===== src/rtl/pdm_pkg.sv =====
// Shared constants and helpers for the PDM-to-PCM CIC decimator.
// Holds the CIC width rule and the saturating output shift.
package pdm_pkg;

    localparam logic signed [1:0] PDM_POS = 2'sb01;
    localparam logic signed [1:0] PDM_NEG = 2'sb11;

    function automatic int cic_w(input int r_log2);
        return 2 + 3 * r_log2;
    endfunction

    // Result is wide; callers truncate to out_w, which is lossless after clamping.
    function automatic logic signed [63:0] sat_shl(
        input logic signed [31:0] value,
        input logic        [3:0]  shift,
        input int                 out_w
    );
        logic signed [63:0] v;
        logic signed [63:0] hi;
        logic signed [63:0] lo;
        v  = $signed({{32{value[31]}}, value}) <<< shift;
        hi = (64'sd1 <<< (out_w - 1)) - 64'sd1;
        lo = -hi - 64'sd1;
        if (v > hi) begin
            return hi;
        end
        if (v < lo) begin
            return lo;
        end
        return v;
    endfunction

endpackage


===== src/rtl/pdm_cic_comb.sv =====
// One CIC comb stage, differential delay 1, modular arithmetic.
// y is combinational; the delay line advances only when en is high.
module cic_comb
    import pdm_pkg::*;
#(
    parameter int W = 14
) (
    input  logic                clk,
    input  logic                rst,
    input  logic                en,
    input  logic signed [W-1:0] x,
    output logic signed [W-1:0] y
);

    logic signed [W-1:0] x_prev;

    always_ff @(posedge clk) begin
        if (rst) begin
            x_prev <= '0;
        end else if (en) begin
            x_prev <= x;
        end
    end

    assign y = x - x_prev;

endmodule


===== src/rtl/pdm_cic_decimator.sv =====
// Third-order CIC decimator turning a PDM bitstream into signed PCM,
// with programmable gain shift and a one-deep valid/ready output buffer.
module pdm_cic_decimator
    import pdm_pkg::*;
#(
    parameter int R_LOG2 = 4,
    parameter int OUT_W  = 16
) (
    input  logic                    clk,
    input  logic                    rst,
    input  logic                    pdm_in,
    input  logic                    pdm_valid,
    input  logic [3:0]              shift_by,
    output logic signed [OUT_W-1:0] pcm_out,
    output logic                    pcm_valid,
    input  logic                    pcm_ready,
    output logic                    overrun
);

    localparam int W = cic_w(R_LOG2);

    logic signed [W-1:0] x;
    logic signed [W-1:0] i1, i2, i3;
    logic signed [W-1:0] i1_n, i2_n, i3_n;
    logic [R_LOG2-1:0]   cnt;
    logic                dec_edge;

    logic signed [W-1:0] dec_smp;
    logic                stb_a;
    logic signed [W-1:0] c1, c2, c3;
    logic signed [W-1:0] c_reg;
    logic                stb_b;
    logic signed [OUT_W-1:0] pcm_next;
    logic                xfer;

    always_comb begin
        x    = pdm_in ? W'(PDM_POS) : W'(PDM_NEG);
        i1_n = i1 + x;
        i2_n = i2 + i1_n;
        i3_n = i3 + i2_n;
    end

    assign dec_edge = pdm_valid && (cnt == '1);
    assign xfer     = pcm_valid && pcm_ready;
    assign pcm_next = OUT_W'(sat_shl(32'(c_reg), shift_by, OUT_W));

    always_ff @(posedge clk) begin
        if (rst) begin
            i1  <= '0;
            i2  <= '0;
            i3  <= '0;
            cnt <= '0;
        end else if (pdm_valid) begin
            i1  <= i1_n;
            i2  <= i2_n;
            i3  <= i3_n;
            cnt <= cnt + 1'b1;
        end
    end

    cic_comb #(.W(W)) u_comb1 (
        .clk(clk), .rst(rst), .en(stb_a), .x(dec_smp), .y(c1)
    );
    cic_comb #(.W(W)) u_comb2 (
        .clk(clk), .rst(rst), .en(stb_a), .x(c1), .y(c2)
    );
    cic_comb #(.W(W)) u_comb3 (
        .clk(clk), .rst(rst), .en(stb_a), .x(c2), .y(c3)
    );

    // Two register stages after the decimation edge give the fixed latency.
    always_ff @(posedge clk) begin
        if (rst) begin
            dec_smp   <= '0;
            stb_a     <= 1'b0;
            c_reg     <= '0;
            stb_b     <= 1'b0;
            pcm_out   <= '0;
            pcm_valid <= 1'b0;
            overrun   <= 1'b0;
        end else begin
            stb_a <= dec_edge;
            if (dec_edge) begin
                dec_smp <= i3_n;
            end
            stb_b <= stb_a;
            if (stb_a) begin
                c_reg <= c3;
            end
            if (stb_b) begin
                if (!pcm_valid || xfer) begin
                    pcm_out   <= pcm_next;
                    pcm_valid <= 1'b1;
                end else begin
                    overrun <= 1'b1;
                end
            end else if (xfer) begin
                pcm_valid <= 1'b0;
            end
        end
    end

endmodule


===== config.mk =====
export PLATFORM = ihp-sg13g2
export DESIGN_NAME = pdm_cic_decimator
export DESIGN_NICKNAME = d
export VERILOG_FILES = /design/src/rtl/pdm_pkg.sv /design/src/rtl/pdm_cic_comb.sv /design/src/rtl/pdm_cic_decimator.sv
export SDC_FILE = /design/constraint.sdc
export NUM_CORES = 1
export LEC_CHECK = 0
export BUFFER_PORTS_ARGS = -buffer_cell sg13g2_buf_4
export CAP_MARGIN = 0
export CORE_MARGIN = 20
export CORE_UTILIZATION = 58
export DETAILED_ROUTE_END_ITERATION = 10
export GPL_ROUTABILITY_DRIVEN = 0
export PLACE_DENSITY_LB_ADDON = 0.3
export SLEW_MARGIN = 5
export SYNTH_ARGS = -nofsm -noshare
export SYNTH_HDL_FRONTEND = slang
export SYNTH_SLANG_ARGS = --single-unit
export TNS_END_PERCENT = 5

===== constraint.sdc =====
create_clock -name clk -period 2.9 [get_ports clk]
set_clock_uncertainty 0.2 [all_clocks]
set_input_delay 0.145 -clock clk [delete_from_list [all_inputs] [get_ports clk]]
set_output_delay 0.145 -clock clk [all_outputs]
set_load 0.02 [all_outputs]

==> impl_metrics.py, run 1 <==
metrics = {
    "route": {
        "firstDrtPassIters": 5,
        "metal2_length_um": 19800,
        "num_vias": 10100,
        "metal3WireLength_um": 12400,
        "wl_per_cell_um": 18.6,
        "drt_iter0_drc": 480,
        "wl_metal4_um": 1190,
        "wirelength_um": 33400,
        "ant_nets": 0,
        "drc": 0,
        "vias_per_cell": 5.64,
    },
    "logic_synthesis": {
        "synth.largest_area_cell": "dfrbpq_1",
        "syn-cell-area_sq_um": 19400,
        "yosys.cell_types.count": 44,
        "ys_seq_elements": 136,
        "syn_inst": 1388,
        "yosysMostFrequentCell": "nor2_1",
        "synthTopCellsByCount": "nor2_1, a21oi_1, dfrbpq_1",
        "seq_area_frac_synth_pct": 34.4,
        "syn_avg_cell_area_sq_um": 14.0,
        "synth_area_leaders": "dfrbpq_1, xnor2_1, nor2_1, a21oi_1, nand2_1",
        "synth_ff_type": "dfrbpq_1",
        "yosysTopAreaCellShare_pct": 34.4,
        "yosysWarnings": 1,
    },
    "clocking": {
        "cts_buffer_depth": 3,
        "clkTransAtPathRegs_ns": 0.03,
        "insertion_delay_ns": 0.37,
        "cts_tree": "built",
        "cts_root_buf": "buf_8",
        "clkSinkCount": 136,
        "htreeDepth": 5,
        "numCtsBuffers": 49,
    },
    "flow_run": {
        "maxCapViolCount": 0,
    },
    "pwr": {
        "vdd_drop_max_uv": 6470,
        "powerDensity_nw_per_um2": 278,
        "p_leak_uw": 0.694,
    },
    "sta": {
        "period_needed_ns": 3.26,
        "slew_headroom_pct": 88.3,
        "fmax_mhz": 307,
        "setup_slack_ns": -0.357,
        "slew_viol_final": 0,
        "final_hold_viol_count": 0,
        "setup_tns_ns": -3.75,
        "rsz0062_at_grt": "true",
        "min_period_over_period_pct": 112,
        "worst_pin_slew_ns": 0.293,
        "setup_viol": 17,
        "drv_fanout": 1,
    },
    "cells_and_area": {
        "fill_cells": 1532,
        "fin_cells": 1794,
        "regArea_sq_um": 6670,
        "multi_input_area_sq_um": 11400,
        "final_area_sq_um": 23600,
        "largest_register_ffs": 16,
        "area.growth.synth_to_final_pct": 21.5,
        "drive_gt1_share_pct": 9.36,
        "diodes": 0,
        "largest_register": "pcm_out",
        "utilization_pct": 72.7,
        "layout.nets": 1797,
    },
    "global_route": {
        "grt_pass1_vias": 9771,
        "grt_pass1_wl_um": 56200,
        "grt.total_usage_pct": 9.14,
        "grt_start_max_net_pins": 17,
        "grt-ovfl-total": 0,
        "antenna_found_initial": 0,
    },
    "placed_design": {
        "dp_slack_ns": -0.265,
        "io_buffer_count": 26,
        "placed_cell_area_sq_um": 21600,
        "post-place-cells": 1702,
        "dp.final_hpwl_um": 24300,
    },
    "worst_hold_path": {
        "worstHoldEndpoint": "overrun",
        "hold_depth": 2,
        "min-delay-start": "overrun",
        "hold_class": "flip-flop to flip-flop",
    },
    "floorplan": {
        "die_x_um": 223,
        "taps": 0,
        "ios": 27,
        "core_area_sq_um": 32400,
        "num_rows": 47,
        "initial_utilization_pct": 59.8,
        "die-area_sq_um": 49700,
        "dieHeight_um": 223,
    },
    "critical_path": {
        "end_kind": "flip-flop",
        "required_ns": 2.95,
        "r2r_cells": 22,
        "crit_path_start": "i1[1]",
        "rrSetupSlack_ns": -0.36,
        "crit_type": "flip-flop to flip-flop",
        "crit_arrival_ns": 3.31,
        "r2r-end": "i3[13]",
        "r2r-start": "i1[1]",
        "critPathLaunchType": "flip-flop",
        "path_max_fanout": 7,
    },
    "outcome": {
        "status": "complete, but fails checks",
        "violations": "max-fanout violations, negative setup slack",
    },
}
-- power by group --
| group | switching (uW) | internal (uW) |
|---|---|---|
| sequential | 107 | 2720 |
| clock | 716 | 1640 |
| combinational | 710 | 654 |
| total | 1530 | 5010 |
-- kinds of logic after synthesis --
group,count (synthesis),synth area share [%]
AOI/OAI and AO/OA,268,13.7
DFF,136,34.4
muxes,43,4.16
xor gates and xnor gates,151,11.3
buffers and inverters,159,7.54
and+or+nand+nor,630,28.8
other,1,0.0374
-- cell usage in the layout, fill, tap and decap left out, types with 29 or more instances in the layout --
| cell type | n |
|---|---|
| nand2b_1 | 43 |
| buf_1 | 256 |
| buf_4 | 30 |
| dfrbpq_1 | 134 |
| nor2b_1 | 47 |
| tiehi | 136 |
| nand2_1 | 123 |
| xnor2_1 | 112 |
| inv_1 | 53 |
| mux2_1 | 38 |
| o21ai_1 | 64 |
| nor2_1 | 195 |
| a21oi_1 | 144 |
| buf_8 | 35 |
| buf_2 | 32 |
| nor3_1 | 29 |
| xor2_1 | 39 |
-- timing repair --
item	4_1_cts	5_1_grt
hold endpoints to repair	39	0
hold buffers	8	0
resized for setup	7	19
setup buffers	16	11
endpoints found under the setup margin	13	24
pin swaps	25	35
-- layout make-up --
class	count	share of cell area, %
Timing Repair Buffer	328	11.7
Tie cell	136	4.19
Clock buffer	49	6.38
Clock inverter	8	0.185
Inverter	45	1.04
Multi-Input combinational cell	1092	48.2
Sequential cell	136	28.3
-- worst max path at each step --
stage | endpoint | slack (ns) | depth (start not counted)
after floorplan | c_reg[13] | -0.04 | 20
after global placement | i3[13] | -0.15 | 19
after detailed placement | i3[13] | -0.27 | 19
after CTS | i3[13] | -0.23 | 19
after global routing | dec_smp[9] | -0.55 | 25
final | i3[13] | -0.36 | 22
-- metal layers --
layer / GRT usage, % / share of wire [%]
Metal2: 25.5 / 59
Metal3: 12.4 / 37
Metal4: 0.0624 / 3.6
Metal5: 0 / 0.048
-- worst max-delay path, stage by stage, from the launching register on --
cell and delay, ns:
dfrbpq_2 0.20, buf_1 0.08, or4_1 0.25, buf_1 0.13
a21oi_1 0.11, buf_1 0.10, nor4_2 0.04, buf_1 0.07
nor2_1 0.06, a221oi_1 0.07, or4_1 0.21, buf_1 0.09
a22oi_1 0.15, a221oi_1 0.15, o21ai_1 0.17, a22oi_1 0.11
o21ai_1 0.21, o21ai_1 0.15, o21ai_1 0.14, nand4_1 0.19
nand2_1 0.09, xor2_1 0.12, nor2_2 0.04
-- per-stage QoR --
step / total power (uW) / hold slack [ns]
3_5_place_dp: 4110 / 0.0838
4_1_cts: 6520 / 0.0622
6_report: 6550 / 0.0933
3_3_place_gp: 4060 / 0.0775
5_1_grt: 6840 / 0.0721
2_1_floorplan: 3860 / 0.0894
(Power assumes the default switching activity.)
==> inputs of run 2 (changes only) <==
--- a/config.mk
+++ b/config.mk
@@ -11,7 +11,7 @@
 export CORE_UTILIZATION = 58
 export DETAILED_ROUTE_END_ITERATION = 10
 export GPL_ROUTABILITY_DRIVEN = 0
-export PLACE_DENSITY_LB_ADDON = 0.3
+export PLACE_DENSITY = 0.89
 export SLEW_MARGIN = 5
 export SYNTH_ARGS = -nofsm -noshare
 export SYNTH_HDL_FRONTEND = slang
==> run 2 against run 1 <==
The flow still finishes with violations (max-fanout violations, negative setup slack). Total power grew 2.7%. Register-to-register slack worse by 0.05 ns. Critical path depth up 1. Largest cell class unchanged.
==> impl_metrics.py, run 2 (same netlist as run 1, synthesis figures left out) <==
metrics = {
    "outcome": {
        "status": "complete, but fails checks",
        "violations": "max-fanout violations, negative setup slack",
    },
    "critical_path": {
        "required_ns": 2.95,
        "crit_path_start": "i1[0]",
        "path_max_fanout": 5,
        "crit_arrival_ns": 3.35,
        "critPathTopFamily": "compound AO/OA/AOI/OAI gates",
        "path_cells": "buf_2 -> and3_1 -> o21ai_1 -> a22oi_1 -> buf_2 -> or4_2 -> a21o_1 -> a22oi_1 -> a221oi_1 -> buf_2 -> a221oi_1 -> buf_2 -> o21ai_1 -> a221oi_1 -> buf_2 -> o21ai_1 -> o21ai_1 -> buf_1 -> nor2_2 -> xnor2_1 -> xnor2_1 -> a21oi_1 -> nor2_1",
        "slowest_delay_ns": 0.26,
        "rrSetupSlack_ns": -0.41,
        "crit_top_cell": "buf_2",
        "r2r-end": "dec_smp[12]",
        "crit_buf_inv": 6,
        "r2r-start": "i1[0]",
        "critPathLaunchType": "flip-flop",
        "end_kind": "flip-flop",
        "r2r_cells": 23,
        "crit_slowest_cell": "or4_2",
        "crit_type": "flip-flop to flip-flop",
    },
    "cells_and_area": {
        "drive_gt1_share_pct": 9.23,
        "diodes": 0,
        "layout.nets": 1834,
        "largest_register_ffs": 16,
        "layout_commonest_cell": "buf_1",
        "area.growth.synth_to_final_pct": 23.1,
        "final_area_sq_um": 23900,
        "layout_common_cells": "buf_1, nor2_1, a21oi_1",
        "largest_register": "pcm_out",
    },
    "floorplan": {
        "die_x_um": 223,
        "dieHeight_um": 223,
        "num_rows": 47,
        "ios": 27,
        "core_area_sq_um": 32400,
        "die-area_sq_um": 49700,
        "taps": 0,
        "initial_utilization_pct": 59.8,
    },
    "sta": {
        "worst_pin_slew_ns": 0.265,
        "slew_headroom_pct": 89.4,
        "slew_viol_final": 0,
        "drv_fanout": 1,
        "setup_slack_ns": -0.407,
        "rsz0062_at_grt": "true",
        "min_period_over_period_pct": 114,
        "setup_viol": 18,
        "final_hold_viol_count": 0,
        "hold_ws_ns": 0.0339,
        "fmax_mhz": 302,
        "period_needed_ns": 3.31,
    },
    "pwr": {
        "powerDensity_nw_per_um2": 281,
        "vdd_drop_max_uv": 4570,
        "power_uw": 6720,
        "p_leak_uw": 0.708,
    },
    "global_route": {
        "grt.total_usage_pct": 10.3,
        "grt-ovfl-total": 0,
        "grt_pass1_vias": 10200,
        "grt_pass1_wl_um": 62700,
        "grt_start_max_net_pins": 17,
        "antenna_found_initial": 0,
    },
    "clocking": {
        "clkTransAtPathRegs_ns": 0.03,
        "cts_root_buf": "buf_8",
        "cts_tree": "built",
        "numCtsBuffers": 49,
        "cts_buffer_depth": 3,
        "htreeDepth": 5,
        "insertion_delay_ns": 0.37,
        "clkSinkCount": 136,
    },
    "route": {
        "metal3WireLength_um": 13300,
        "wl_metal4_um": 3250,
        "ant_nets": 0,
        "vias_per_cell": 6.03,
        "wl_per_cell_um": 21.1,
        "metal2_length_um": 22000,
        "drt_iter0_drc": 628,
        "num_vias": 11000,
        "wirelength_um": 38600,
        "drc": 0,
        "firstDrtPassIters": 5,
    },
    "placed_design": {
        "placed_cell_area_sq_um": 21500,
        "dp.final_hpwl_um": 26100,
        "io_buffer_count": 26,
    },
    "worst_hold_path": {
        "hold_class": "primary input to flip-flop",
        "worstHoldEndpoint": "pcm_out[1]",
        "min-delay-start": "shift_by[1]",
        "hold_depth": 5,
    },
    "flow_run": {
        "maxCapViolCount": 0,
    },
}
run 2: worst max-delay path by stage:
stage / depth (start not counted) / slack (ns) / end
finish: 23 / -0.41 / dec_smp[12]
global route: 24 / -0.62 / dec_smp[11]
CTS: 20 / -0.16 / i3[13]
detailed placement: 20 / -0.23 / i3[13]
global placement: 19 / -0.11 / i3[13]
floorplan: 20 / -0.04 / c_reg[13]
run 2: final cells by class:
type / instances / area [sq um]
tie cells: 136 / 987
multi-input cells: 1092 / 11400
clock buffers: 49 / 1500
fillers: 1371 / 8530
inverters: 45 / 245
clock inverters: 8 / 43.5
repair buffers: 365 / 3040
flip-flops and latches: 136 / 6670
run 2: repair_timing:
| action | CTS | global route |
|---|---|---|
| setup buffers | 56 | 8 |
| setup endpoints to repair | 15 | 28 |
| hold endpoints to repair | 48 | 0 |
| pin swaps | 41 | 25 |
| resized for setup | 22 | 10 |
| hold buffers | 9 | 0 |
run 2: worst reg2reg max path, delay by kind of cell, from the launching register on:
kind | cells | stage delay [ns]
flops | 1 | 0.20
compound gates | 11 | 1.40
xor+xnor | 2 | 0.25
simple gates | 4 | 0.44
buf+inv | 6 | 0.71
run 2: power breakdown:
group          total (uW)  switching (uW)  internal, uW
logic                1520             797           719
clock network        2380             732          1640
registers            2830             111          2720
total                6720            1640          5080
run 2: stage by stage:
stage                     setup TNS (ns)  setup WS, ns  instances  util, %
final                              -4.80        -0.407       1831     73.7
after global routing               -9.53        -0.622       1831     73.7
after CTS                          -1.70        -0.159       1823     73.3
after detailed placement           -2.12        -0.226       1702     66.5
after global placement            -0.581        -0.105       1702     66.5
after floorplan                  -0.0871       -0.0357       1523        -
run 2: layer usage:
metal	GRT usage, %	share of wire [%]	up-vias
Metal2	30.2	57	4942
Metal5	0	0.036	-
Metal4	0.696	8.4	4
Metal3	12.6	34	558
Metal1	-	-	5545
==> inputs of run 3 (changes only) <==
--- a/config.mk
+++ b/config.mk
@@ -8,10 +8,10 @@
 export BUFFER_PORTS_ARGS = -buffer_cell sg13g2_buf_4
 export CAP_MARGIN = 0
 export CORE_MARGIN = 20
-export CORE_UTILIZATION = 58
+export CORE_UTILIZATION = 45
 export DETAILED_ROUTE_END_ITERATION = 10
 export GPL_ROUTABILITY_DRIVEN = 0
-export PLACE_DENSITY = 0.89
+export PLACE_DENSITY = 0.74
 export SLEW_MARGIN = 5
 export SYNTH_ARGS = -nofsm -noshare
 export SYNTH_HDL_FRONTEND = slang
==> run 3 against run 2 <==
The flow still finishes with violations (max-fanout violations, negative setup slack). Final cell count down 0.98%. Die area increased by 23%. Routed wire length decreased by 14%. Largest cell class unchanged. Sequential power hardly changed. Fmax grew 3.9%. Clock power about the same. Register-to-register slack gained 0.12 ns. Critical path type unchanged.
==> impl_metrics.py, run 3 (same netlist as run 1, synthesis figures left out) <==
metrics = {
    "clocking": {
        "htreeDepth": 5,
        "cts_root_buf": "buf_8",
        "clkTransAtPathRegs_ns": 0.03,
        "cts_buffer_depth": 3,
        "clkSinkCount": 136,
        "insertion_delay_ns": 0.37,
        "cts_tree": "built",
        "numCtsBuffers": 49,
    },
    "critical_path": {
        "r2r_cells": 23,
        "path_max_fanout": 8,
        "r2r-start": "i1[0]",
        "critPathTopFamily": "compound AO/OA/AOI/OAI gates",
        "slowest_delay_ns": 0.24,
        "path_cells": "buf_2 -> nor3_2 -> o21ai_1 -> buf_2 -> nand4_1 -> buf_4 -> a21oi_2 -> xor2_1 -> buf_2 -> a21oi_2 -> a22oi_1 -> a221oi_1 -> buf_1 -> nor3_2 -> a22oi_1 -> o21ai_1 -> buf_1 -> o21ai_1 -> o21ai_1 -> nand4_1 -> nand2_1 -> xor2_1 -> nor2_2",
        "end_kind": "flip-flop",
        "rrSetupSlack_ns": -0.28,
        "crit_arrival_ns": 3.23,
        "required_ns": 2.95,
        "r2r-end": "i3[13]",
        "critPathLaunchType": "flip-flop",
        "crit_buf_inv": 6,
        "crit_slowest_cell": "dfrbpq_2",
        "crit_top_cell": "o21ai_1",
        "crit_type": "flip-flop to flip-flop",
    },
    "floorplan": {
        "initial_utilization_pct": 45.8,
        "die-area_sq_um": 61300,
        "taps": 0,
        "dieHeight_um": 248,
        "ios": 27,
        "num_rows": 54,
        "core_area_sq_um": 42300,
        "die_x_um": 248,
    },
    "cells_and_area": {
        "layout_commonest_cell": "buf_1",
        "drive_gt1_share_pct": 10.9,
        "utilization_pct": 56.4,
        "largest_register_ffs": 16,
        "layout.nets": 1816,
        "area.growth.synth_to_final_pct": 23.0,
        "layout_common_cells": "buf_1, nor2_1, a21oi_1",
        "largest_register": "pcm_out",
        "fin_cells": 1813,
        "fill_cells": 2363,
        "diodes": 0,
    },
    "global_route": {
        "grt.total_usage_pct": 7.20,
        "grt_pass1_vias": 9739,
        "antenna_found_initial": 0,
        "busiest_layer": "Metal2",
        "grt_pass1_wl_um": 55600,
        "grt_start_max_net_pins": 17,
        "grt-ovfl-total": 0,
        "global_route.usage.metal4_pct": 0.107,
        "grtUsagemetal3_pct": 9.92,
        "grt_use_metal2_pct": 19.9,
    },
    "outcome": {
        "violations": "max-fanout violations, negative setup slack",
        "status": "complete, but fails checks",
    },
    "pwr": {
        "power.internal_uw": 5020,
        "clockPowerShare_pct": 35.9,
        "power_uw": 6560,
        "swShare_pct": 23.3,
        "pwr-share-comb_pct": 21.1,
        "powerDensity_nw_per_um2": 275,
        "p_leak_uw": 1.28,
        "seqPwrFrac_pct": 43.0,
        "vdd_drop_max_uv": 11200,
        "netSwitchingPower_uw": 1530,
    },
    "placed_design": {
        "dp.final_hpwl_um": 24400,
        "io_buffer_count": 26,
        "post-place-cells": 1695,
    },
    "worst_hold_path": {
        "hold_class": "flip-flop to flip-flop",
        "worstHoldEndpoint": "overrun",
        "min-delay-start": "overrun",
        "hold_depth": 2,
    },
    "sta": {
        "setup_tns_ns": -2.48,
        "fmax_mhz": 314,
        "rsz0062_at_grt": "true",
        "min_period_over_period_pct": 110,
        "period_needed_ns": 3.18,
        "slew_viol_final": 0,
        "drv_fanout": 1,
        "hold_ws_ns": 0.0866,
        "slew_headroom_pct": 88.8,
        "setup_viol": 15,
        "setup_slack_ns": -0.283,
        "worst_pin_slew_ns": 0.282,
        "final_hold_viol_count": 0,
    },
    "route": {
        "wl_per_cell_um": 18.3,
        "drc": 0,
        "num_vias": 10000,
        "ant_nets": 0,
        "drt_iter0_drc": 430,
        "wirelength_um": 33200,
        "vias_per_cell": 5.52,
        "firstDrtPassIters": 5,
    },
    "flow_run": {
        "maxCapViolCount": 0,
    },
}
run 3: worst min-delay path, delay by kind of cell, from the launching register on:
kind	cells	cell delay [ns]
AO/OA/AOI/OAI	1	0.05
flip-flops	1	0.17
AND/OR/NAND/NOR	1	0.03
run 3: how the worst max path moves through the flow:
stage | startpoint | endpoint | depth (start not counted)
2_1_floorplan | dec_smp[0] | c_reg[13] | 20
3_3_place_gp | i1[1] | dec_smp[12] | 20
3_5_place_dp | u_comb1.x_prev[0] | c_reg[13] | 20
4_1_cts | i1[0] | dec_smp[12] | 21
5_1_grt | dec_smp[0] | c_reg[13] | 22
6_report | i1[0] | i3[13] | 23
run 3: area by class of cell:
type / count / area, sq um / share of cell area (%)
tie: 136 / 987 / 4.14
sequential: 136 / 6670 / 28.0
timing repair buffer: 347 / 2940 / 12.3
clock buffer: 49 / 1500 / 6.31
inverter: 45 / 245 / 1.03
multi-input combinational: 1092 / 11500 / 48.0
clock inverter: 8 / 43.5 / 0.183
run 3: power groups by stage:
stage	combinational (uW)	sequential [uW]	clock (uW)
6_report	1380	2820	2350
5_1_grt	1530	2840	2470
4_1_cts	1340	2820	2380
3_5_place_dp	1290	2840	0
3_3_place_gp	1250	2830	0
2_1_floorplan	1090	2770	0
run 3: metal layers:
metal / routed length (um) / vias to the layer above
Metal5: 0 / -
Metal4: 1120 / 0
Metal3: 12300 / 225
Metal2: 19800 / 4276
Metal1: - / 5515
run 3: timing repair:
action                                 in CTS  in global routing
resized for setup                          33                 20
setup buffers                              42                  9
setup endpoints to repair                  13                 23
endpoints found under the hold margin      45                  0
pin swaps                                  46                 29
hold buffers                               10                  0
run 3: stage by stage:
stage | cell area [sq um] | setup WS (ns)
CTS | 23700 | -0.159
detailed placement | 21500 | -0.223
global route | 23900 | -0.461
finish | 23900 | -0.283
global placement | 21500 | -0.136
floorplan | 20400 | -0.0357
